<file path="src/rtl/half_adder_gate_unit.sv">
// Registered WIDTH-lane AND / XOR / half-add / ripple-add unit built from AND and XOR gate cells,
// with a single-entry valid/ready output register.

module hagu_and_cell #(
    parameter int unsigned WIDTH = 1
) (
    input  logic [WIDTH-1:0] x_i,
    input  logic [WIDTH-1:0] y_i,
    output logic [WIDTH-1:0] z_o
);
    assign z_o = x_i & y_i;
endmodule

module hagu_xor_cell #(
    parameter int unsigned WIDTH = 1
) (
    input  logic [WIDTH-1:0] x_i,
    input  logic [WIDTH-1:0] y_i,
    output logic [WIDTH-1:0] z_o
);
    assign z_o = x_i ^ y_i;
endmodule

module hagu_half_adder (
    input  logic a_i,
    input  logic b_i,
    output logic s_o,
    output logic c_o
);
    hagu_xor_cell #(.WIDTH(1)) u_xor (.x_i(a_i), .y_i(b_i), .z_o(s_o));
    hagu_and_cell #(.WIDTH(1)) u_and (.x_i(a_i), .y_i(b_i), .z_o(c_o));
endmodule

module half_adder_gate_unit #(
    parameter int unsigned WIDTH = 4
) (
    input  logic             clk,
    input  logic             rst,
    input  logic             in_valid,
    output logic             in_ready,
    input  logic [WIDTH-1:0] a,
    input  logic [WIDTH-1:0] b,
    input  logic [1:0]       op,
    output logic             out_valid,
    input  logic             out_ready,
    output logic [WIDTH-1:0] sum,
    output logic [WIDTH-1:0] carry,
    output logic             carry_out
);
    typedef enum logic [1:0] {
        OP_AND  = 2'b00,
        OP_XOR  = 2'b01,
        OP_HADD = 2'b10,
        OP_ADD  = 2'b11
    } op_e;

    logic [WIDTH-1:0] and_v, xor_v, add_s, add_c;
    logic [WIDTH:0]   chain;
    logic [WIDTH-1:0] sum_d, carry_d, sum_q, carry_q;
    logic             cout_d, cout_q, valid_q, accept;

    hagu_and_cell #(.WIDTH(WIDTH)) u_and (.x_i(a), .y_i(b), .z_o(and_v));
    hagu_xor_cell #(.WIDTH(WIDTH)) u_xor (.x_i(a), .y_i(b), .z_o(xor_v));

    // chain[i] is the carry into lane i; each lane is two chained half adders
    assign chain[0] = 1'b0;

    for (genvar i = 0; i < WIDTH; i++) begin : g_lane
        logic s1, c1, c2;
        hagu_half_adder u_ha1 (.a_i(a[i]), .b_i(b[i]),     .s_o(s1),       .c_o(c1));
        hagu_half_adder u_ha2 (.a_i(s1),   .b_i(chain[i]), .s_o(add_s[i]), .c_o(c2));
        assign chain[i+1] = c1 | c2;
        assign add_c[i]   = chain[i+1];
    end

    always_comb begin
        sum_d   = '0;
        carry_d = '0;
        cout_d  = 1'b0;
        case (op_e'(op))
            OP_AND:  sum_d = and_v;
            OP_XOR:  sum_d = xor_v;
            OP_HADD: begin
                sum_d   = xor_v;
                carry_d = and_v;
            end
            OP_ADD: begin
                sum_d   = add_s;
                carry_d = add_c;
                cout_d  = chain[WIDTH];
            end
            default: ;
        endcase
    end

    assign in_ready = !valid_q || out_ready;
    assign accept   = in_valid && in_ready;

    always_ff @(posedge clk) begin
        if (rst) begin
            valid_q <= 1'b0;
            sum_q   <= '0;
            carry_q <= '0;
            cout_q  <= 1'b0;
        end else if (accept) begin
            valid_q <= 1'b1;
            sum_q   <= sum_d;
            carry_q <= carry_d;
            cout_q  <= cout_d;
        end else if (out_ready) begin
            valid_q <= 1'b0;
        end
    end

    assign out_valid = valid_q;
    assign sum       = sum_q;
    assign carry     = carry_q;
    assign carry_out = cout_q;
endmodule

</file>
<file path="config.mk">
export PLATFORM = ihp-sg13g2
export DESIGN_NAME = half_adder_gate_unit
export DESIGN_NICKNAME = d
export VERILOG_FILES = /design/src/rtl/half_adder_gate_unit.sv
export SDC_FILE = /design/constraint.sdc
export NUM_CORES = 1
export LEC_CHECK = 0
export BUFFER_PORTS_ARGS = -buffer_cell sg13g2_buf_2
export CORE_AREA = 20 20 83 86
export CTS_BUF_LIST = sg13g2_buf_8
export DETAILED_ROUTE_END_ITERATION = 6
export DIE_AREA = 0 0 103 106
export GPL_TIMING_DRIVEN = 0
export PLACE_DENSITY = 0.56
export SLEW_MARGIN = 10
export SYNTH_ARGS = -nofsm -noshare
export SYNTH_HDL_FRONTEND = slang
export SYNTH_SLANG_ARGS = --single-unit
</file>
<file path="constraint.sdc">
create_clock -name clk -period 0.9 [get_ports clk]
set_input_delay 0.135 -clock clk [delete_from_list [all_inputs] [get_ports clk]]
set_output_delay 0.135 -clock clk [all_outputs]
set_load 0.01 [all_outputs]
</file>
; Yosys cells after proc, flatten, opt, wreduce, memory -nomap -nowiden
; Index checks and enable logic that the tools add are counted.
[word_totals]
reg_bits = 10
[op_classes]
eq_ne = 3
muxes = 5
bitwise_logic = 19
reduce_logical = 6
[ops]
columns = cell, n
row1 = case mux 4 bit (3 select lines), 1
row2 = case mux 4 bit (2 select lines), 1
row3 = bitwise AND 1 bit, 7
row4 = bitwise XOR 1 bit, 7
row5 = bitwise AND 4 bit, 1
row6 = equality test 2 bit (second input constant), 2
row7 = bitwise XOR 4 bit, 1
row8 = 2-to-1 mux 1 bit, 3
row9 = OR 1 bit, 3
row10 = equality test 2 x 1 -> 1 bit (second input constant), 1
row11 = logical NOT 2 bit, 1
row12 = nonzero test 2 bit, 1
row13 = OR reduction 2 bit, 1
row14 = logical AND 1 bit, 1
row15 = logical NOT 1 bit, 1
row16 = logical OR 1 bit, 1

; Logic depth before layout (Yosys ltp)
; Gate-level depths: netlist of the first run.
[logic_depth]
word_depth = 8
mapped_depth = 6
depth_no_buf = 5

; By module
; A second synthesis of the first run with hierarchy kept.
[unflattened]
cells_unflattened = 99
hier_area_um2 = 1406.2
[by_module_without_submodules]
columns = mod, instances, cells_per_inst, area_each_um2, seq_area_each_um2
row1 = half_adder_gate_unit, 1, 75, 1123.1, 489.9
row2 = hagu_xor_cell (g_lane[0].u_ha1.u_xor ...), 8, 1, 14.5, 0.0
row3 = hagu_and_cell (g_lane[0].u_ha1.u_and ...), 8, 1, 9.1, 0.0
row4 = hagu_xor_cell (u_xor), 1, 4, 58.1, 0.0
row5 = hagu_and_cell (u_and), 1, 4, 36.3, 0.0

; Worst setup path before layout of the first run
; No wires, ideal clock.
[synth_timing]
kind = input to register
startpoint = input port b[0]
endpoint = register sum_q[3], in the netlist sum[3]
arrival_time_ps = 758
slack_ps = 4
path_stages = 5
path_buffers = 0
path_cell_list = a21oi_1 a221oi_1 and2_1 or4_1 a221oi_1
[synth_between]
elab_chain_cells = 7
[synth_rtl]
columns = item, line_no
row1 = start: declaration, 42  ; input logic [WIDTH-1:0] b,
row2 = bitwise AND 1 bit (2 in a row), 11  ; assign z_o = x_i & y_i;
row3 = OR 1 bit, 72  ; assign chain[i+1] = c1 | c2;
row4 = bitwise AND 1 bit, 11
row5 = OR 1 bit, 72
row6 = bitwise XOR 1 bit, 21  ; assign z_o = x_i ^ y_i;
row7 = case mux 4 bit (3 select lines), 80  ; case (op_e'(op))
row8 = end signal: assignment, 107  ; sum_q <= sum_d;
row9 = end: declaration, 59  ; logic [WIDTH-1:0] sum_d, carry_d, sum_q, carry_q;
; Every way passes these cells.
; A chain may end at the register's enable or synchronous reset.

; Final worst setup path of the first run
[layout_timing]
startpoint = input port b[0]
endpoint = register cout_q, in the netlist carry_out
[layout_between]
elab_chain_cells = 8
[layout_rtl]
columns = item, line_no
row1 = bitwise AND 1 bit (2 in a row), 11
row2 = OR 1 bit, 72
row3 = bitwise AND 1 bit, 11
row4 = OR 1 bit, 72
row5 = bitwise AND 1 bit, 11
row6 = OR 1 bit, 72
row7 = 2-to-1 mux 1 bit, 80
row8 = end signal: assignment, 109  ; cout_q <= cout_d;
row9 = end: declaration, 60  ; logic cout_d, cout_q, valid_q, accept;
; Every way passes these cells.

==> qor.txt, run 1 <==
CP max stage cell: a221oi_1
status: finished, violations left
Worst path depth: 7
pwr/cell area: 654 nW/um2
nets: 154
CP Data Required Time: 0.90 ns
HP Class: input pin to flip-flop
failing checks: negative setup slack
hpwl dp: 2.33 mm
Placement Cell Area: 1600 um2
die width: 103 um
core area: 3770 um2
post-route ant nets: 0
Min Clock Period, post-route: 0.930 ns
DRT iter0 DRCs: 27
Via density: 5.36
LEAKAGE: 129 nW
type of the worst setup path: input pin to flip-flop
leading area contributor after synthesis: dfrbpq_1
Synth top area share: 37.5%
critical-path maximum fanout: 4
gr usage total: 4.00%
Final Hold Fails: 0
VDD IR-drop max: 2.54 mV
reg2reg start: out_valid
drt drc: 0
clk root buf: buf_8
sequential-to-total area share from yosys stat: 37.5%
Starting Density: 34.6%
FF-to-FF setup slack: 0.07 ns
I/O Buffers: 22
r2r endpoint: sum[0]
row count: 16
Detailed Routing Iterations Pass 1: 4
final weighted congestion in routability-driven placement: 0.512
Post-Route WL: 3.00 mm
fmax: 1070 MHz
Die Area: 10900 um2
CP top delay family: simple AND/OR/NAND/NOR gates
RSZ-0062 raised after global routing: yes
Fin Clk Skew: 0.00187 ns
WP buf/inv: 2
Final Util: 48.9%
Main synth FF type: dfrbpq_1
share of layout cells above drive strength 1: 28.3%
Netlist cell types: 22
TritonCTS clock tree: built
relative slew slack: 92.6%
Ant. Diodes: 0
initial antenna violation count: 0
via count: 739
max-fanout violation count: 0
largest net degree at the start of global routing: 9
post-place setup slack: -0.225 ns
I/O pins: 25
Startpoint Class: input pin
remaining global-route overflow: 0
CTS H-Tree Depth: 1
# clock sinks: 10
#FFs+latches synth: 10
Setup crit end: carry_out
Post-Syn Instances: 92
Synth Cell Area: 1310 um2
crit-path cells: buf_16, nand3_1, a221oi_1, buf_1, nor2_1, or4_1, a21oi_1
first-pass GRT wire length: 4.80 mm
Slew Viols, Final: 0
synth top area cells: dfrbpq_1, a21oi_1, a221oi_1, nand2_1, o21ai_1
Max-Cap Viols: 0
vias in the first global route: 790
Reg2Reg Depth: 6
tap cell count: 0
Worst-path clk slew: 0.03 ns
Post-synth top cells: a21oi_1, dfrbpq_1, nand2_1
Data arrival, critical path: 0.93 ns
maximum clock path buffer count: 2
Die H: 106 um
most common cell in the netlist: a21oi_1
syn_area_per_cell: 14.2 um2
# hold bufs at CTS: 0
final setup fails: 2
Tcrit/Tclk final: 103%
total CTS buffers: 3
WL per Instance: 21.7 um
Finished Cell Area: 1850 um2
YS warnings: 1
critical path startpoint: b[0]
final cell count without fillers: 138
number of fill cells in the layout: 246
Area Growth Syn to Fin: 41.2%
CP Capture Type: flip-flop
Slowest Stage Delay on Critical Path: 0.22 ns
worst setup margin: -0.0304 ns
Worst Max-Slew Pin Slew: 0.187 ns
worst skew pair latency: 0.12 ns
DP Cell Count: 127
cell usage in the layout (no fill, tap or decap):
master,Yosys,final
a21o_1,2,2
a21oi_1,13,12
a21oi_2,0,1
a221oi_1,6,6
and2_1,4,4
and3_1,1,1
and4_2,1,1
buf_1,0,8
buf_16,0,2
buf_2,0,23
buf_4,2,2
buf_8,2,6
dfrbpq_1,10,10
inv_1,7,7
nand2_1,10,8
nand2_2,0,2
nand2b_2,0,1
nand3_1,4,4
nand3b_1,1,1
nor2_1,8,7
nor2_2,0,1
nor2b_1,2,2
nor3_1,3,3
o21ai_1,7,7
or4_1,2,2
tiehi,1,10
xnor2_1,3,3
xor2_1,2,2
metrics by stage:
| step | total power, mW | TNS, ns | hold WS [ns] |
|---|---|---|---|
| 6_report | 1.21 | -0.0497 | 0.193 |
| 2_1_floorplan | 0.746 | 0 | 0.234 |
| 4_1_cts | 1.21 | 0 | 0.188 |
| 3_5_place_dp | 0.818 | -1.31 | 0.292 |
| 5_1_grt | 1.26 | -0.114 | 0.211 |
| 3_3_place_gp | 0.812 | -0.491 | 0.281 |
state kept, by name, summed over array words and instances, names as in the netlist:
signal	cells
carry	4
carry_out	1
out_valid	1
sum	4
report_power, final:
part           switching (mW)  internal, mW
combinational           0.103         0.108
clock                   0.114         0.245
sequential            0.00613         0.629
total                   0.224         0.983
final cells by class:
type / instances / area (um2) / area share [%]
Inverter: 7 / 38.1 / 2.06
Tie cell: 10 / 72.6 / 3.93
Timing Repair Buffer: 34 / 381 / 20.6
Multi-Input combinational cell: 70 / 717 / 38.8
Sequential cell: 10 / 490 / 26.5
Clock buffer: 3 / 70.8 / 3.83
Buffer: 4 / 76.2 / 4.13
worst reg2reg max path, delay by kind of cell, from the launching register on:
family / cells / stage delay (ns)
flip-flops: 1 / 0.18
AO/OA/AOI/OAI: 1 / 0.11
buffers and inverters: 2 / 0.20
AND/OR/NAND/NOR: 3 / 0.21
timing repair:
item / CTS / global route
setup endpoints to repair: 8 / 8
pin swaps: 7 / 9
resized for setup: 14 / 2
setup buffers: 1 / 7
worst min path at each step:
stage	start	end	slack [ns]	cells after the start
2_1_floorplan	in_valid	out_valid	0.23	2
3_3_place_gp	carry[1]	carry[1]	0.28	2
3_5_place_dp	carry_out	carry_out	0.29	2
4_1_cts	in_valid	out_valid	0.19	3
5_1_grt	in_valid	out_valid	0.21	3
6_report	in_valid	out_valid	0.19	3
cells by family after synthesis:
group	count (synthesis)	share of synthesized area, %
compound gates	28	22.5
xor+xnor	5	5.56
buf+inv	11	8.75
flops	10	37.5
other cells	1	0.556
simple gates	37	25.1
layer usage:
metal	up-vias	track usage, %	routed length [um]
Metal1	415	-	-
Metal5	-	0	0
Metal4	0	0	17
Metal3	6	6.19	1300
Metal2	318	10.4	1680
No activity file was read; power rests on OpenSTA's default activity.
==> run 2, diff against run 1 <==
--- a/config.mk
+++ b/config.mk
@@ -5,13 +5,14 @@
 export SDC_FILE = /design/constraint.sdc
 export NUM_CORES = 1
 export LEC_CHECK = 0
+export ABC_AREA = 1
 export BUFFER_PORTS_ARGS = -buffer_cell sg13g2_buf_2
 export CORE_AREA = 20 20 83 86
 export CTS_BUF_LIST = sg13g2_buf_8
 export DETAILED_ROUTE_END_ITERATION = 6
 export DIE_AREA = 0 0 103 106
 export GPL_TIMING_DRIVEN = 0
-export PLACE_DENSITY = 0.56
+export PLACE_DENSITY = 0.51
 export SLEW_MARGIN = 10
 export SYNTH_ARGS = -nofsm -noshare
 export SYNTH_HDL_FRONTEND = slang
==> qor.txt, run 2 <==
relative slew slack: 95.1% (+2.5 points)
share of layout cells above drive strength 1: 32.5% (+4.3 points)
tap cell count: 0 (unchanged)
vias in the first global route: 638 (-19%)
clock share of power: 30.5% (+0.7 points)
gr usage total: 3.22% (-0.78 points)
Fin Clk Skew: 0.000189 ns (-0.00169 ns)
TritonCTS clock tree: built
final setup fails: 0 (-2)
Netlist cell types: 17 (-23%)
Via density: 4.80 (-10%)
FF-to-FF setup slack: 0.1 ns (+0.03 ns)
hpwl dp: 1.98 mm (-15%)
Synth Cell Area: 1110 um2 (-15%)
max-fanout violation count: 0 (unchanged)
Slowest Stage Delay on Critical Path: 0.18 ns (-0.04 ns)
final hold slack: 0.184 ns (-0.00931 ns)
Reg2Reg Depth: 7 (+1)
I/O pins: 25 (unchanged)
Slew Viols, Final: 0 (unchanged)
nets: 142 (-7.8%)
remaining global-route overflow: 0 (unchanged)
CTS H-Tree Depth: 1 (unchanged)
Synth top area share: 44.0% (+6.5 points)
status: complete, no violations
#FFs+latches synth: 10 (unchanged)
critical-path maximum fanout: 8 (+4)
Detailed Routing Iterations Pass 1: 4 (unchanged)
final weighted congestion in routability-driven placement: 0.512 (about the same)
hold endpoint: carry[3]
HP Class: input pin to flip-flop
WL per Instance: 18.8 um (-13%)
number of fill cells in the layout: 259 (+5.3%)
Post-Route WL: 2.37 mm (-21%)
DP Cell Count: 114 (-10%)
pwr/cell area: 755 nW/um2 (+15%)
initial antenna violation count: 0 (unchanged)
clk root buf: buf_8
Startpoint Class: flip-flop
Placement Cell Area: 1400 um2 (-12%)
Die Area: 10900 um2 (unchanged)
Final Util: 41.0% (-7.9 points)
Main synth FF type: dfrbpq_1
most common cell in the netlist: a21oi_1
Post-Syn Instances: 80 (-13%)
core area: 3770 um2 (unchanged)
type of the worst setup path: flip-flop to flip-flop
Ant. Diodes: 0 (unchanged)
Area Growth Syn to Fin: 38.9%
Min Clock Period, post-route: 0.803 ns (-0.127 ns)
final cell count without fillers: 126 (-8.7%)
Tcrit/Tclk final: 89.2% (-14 points)
die width: 103 um (unchanged)
DRT iter0 DRCs: 37 (+37%)
first-pass GRT wire length: 3.73 mm (-22%)
Post-synth top cells: a21oi_1, dfrbpq_1, nand2_1
worst hold path cell count: 2 (-1)
CP max stage cell: dfrbpq_1
YS warnings: 1 (unchanged)
reg2reg start: out_valid
Max-Cap Viols: 0 (unchanged)
VDD IR-drop max: 1.62 mV (-36%)
Final Hold Fails: 0 (unchanged)
I/O Buffers: 24 (+9.1%)
CP Capture Type: flip-flop
sequential-to-total area share from yosys stat: 44.0% (+6.5 points)
Sum Neg Setup Slack: 0 ns (+0.0497 ns)
Worst Max-Slew Pin Slew: 0.124 ns (-0.0629 ns)
Finished Cell Area: 1550 um2 (-16%)
worst skew pair latency: 0.12 ns (about the same)
post-route ant nets: 0 (unchanged)
worst setup margin: 0.0971 ns (+0.127 ns)
most frequent cells in the layout: buf_2, a21oi_1, nand2_1, dfrbpq_1, tiehi
fmax: 1250 MHz (+16%)
CP Data Required Time: 0.91 ns (about the same)
most common cell after layout, fill and taps aside: buf_2
crit-path cells: nand2b_2, nand2_2, inv_4, buf_4, nand2_2, a21oi_1, nor2_1
row count: 16 (unchanged)
Switching Share: 18.0% (-0.50 points)
syn_area_per_cell: 13.9 um2 (-1.9%)
LEAKAGE: 145 nW (+12%)
Final Power: 1.17 mW (-3.1%)
drt drc: 0 (unchanged)
P_int: 0.958 mW (-2.6%)
post-place setup slack: -0.110 ns (+0.115 ns)
leading area contributor after synthesis: dfrbpq_1
maximum clock path buffer count: 2 (unchanged)
Worst-path clk slew: 0.03 ns (about the same)
r2r endpoint: carry_out
Combinational Power Share: 14.3% (-3.2 points)
sequential power share: 55.1% (+2.4 points)
Data arrival, critical path: 0.81 ns (-0.12 ns)
Starting Density: 29.5% (-5.1 points)
crit-path most repeated cell: nand2_2
largest net degree at the start of global routing: 9 (unchanged)
Net Sw Power: 0.211 mW (-5.7%)
synth top area cells: dfrbpq_1, a21oi_1, nand2_2, nand2_1, o21ai_1
startpoint of the worst hold path: rst
via count: 605 (-18%)
# clock sinks: 10 (unchanged)
total CTS buffers: 3 (unchanged)
Die H: 106 um (unchanged)
==> run 2: worst max path at each step <==
stage,from,to,slack [ns],cells after the start
after detailed placement,out_ready,carry_out,-0.11,8
after floorplan,out_valid,carry[1],0.19,5
after global routing,out_valid,carry[1],-0.003,6
after global placement,out_ready,carry_out,0.06,7
final,out_valid,carry_out,0.1,7
after CTS,out_valid,carry_out,0.004,7
==> run 2: cell type report <==
| cell class | count | area, um2 | share of cell area, % |
|---|---|---|---|
| clock buffers | 3 | 70.8 | 4.57 |
| inverters | 9 | 54.4 | 3.52 |
| multi-input cells | 60 | 562 | 36.3 |
| flip-flops and latches | 10 | 490 | 31.7 |
| tie cells | 10 | 72.6 | 4.69 |
| repair buffers | 34 | 298 | 19.2 |
==> run 2: worst max-delay path: cells and delay by family (launching register included) <==
kind | cells | cell delay, ns
buffers and inverters | 2 | 0.15
AO/OA/AOI/OAI | 1 | 0.09
flip-flops | 1 | 0.18
AND/OR/NAND/NOR | 4 | 0.25
==> run 2: repair_timing <==
action                     4_1_cts  5_1_grt
setup buffers                    0        9
setup endpoints to repair        4        3
resized for setup                1        1
hold buffers                     0        0
pin swaps                        0        1
==> run 2: per-layer routing <==
metal   part of all wire [%]  vias up  global-route usage [%]  wire length, um
Metal3                    43        4                    4.90             1020
Metal4                   1.6        0                       0               38
Metal5                     0        -                       0                0
Metal1                     -      352                       -                -
Metal2                    55      249                    8.51             1310
==> run 2: cell families after synthesis <==
kind of cell              share of synthesized area (%)
AOI/OAI and AO/OA                                  18.7
DFF                                                44.0
buffers and inverters                              4.89
and+or+nand+nor                                    27.9
other                                             0.652
xor gates and xnor gates                           3.91
==> run 2: power by group through the flow <==
stage               Sequential, mW  Clock [mW]  Combinational, mW
finish                       0.644       0.357              0.168
global route                 0.647       0.387              0.189
CTS                          0.645       0.373              0.159
detailed placement           0.650           0              0.157
global placement             0.649           0              0.156
floorplan                    0.654           0             0.0842
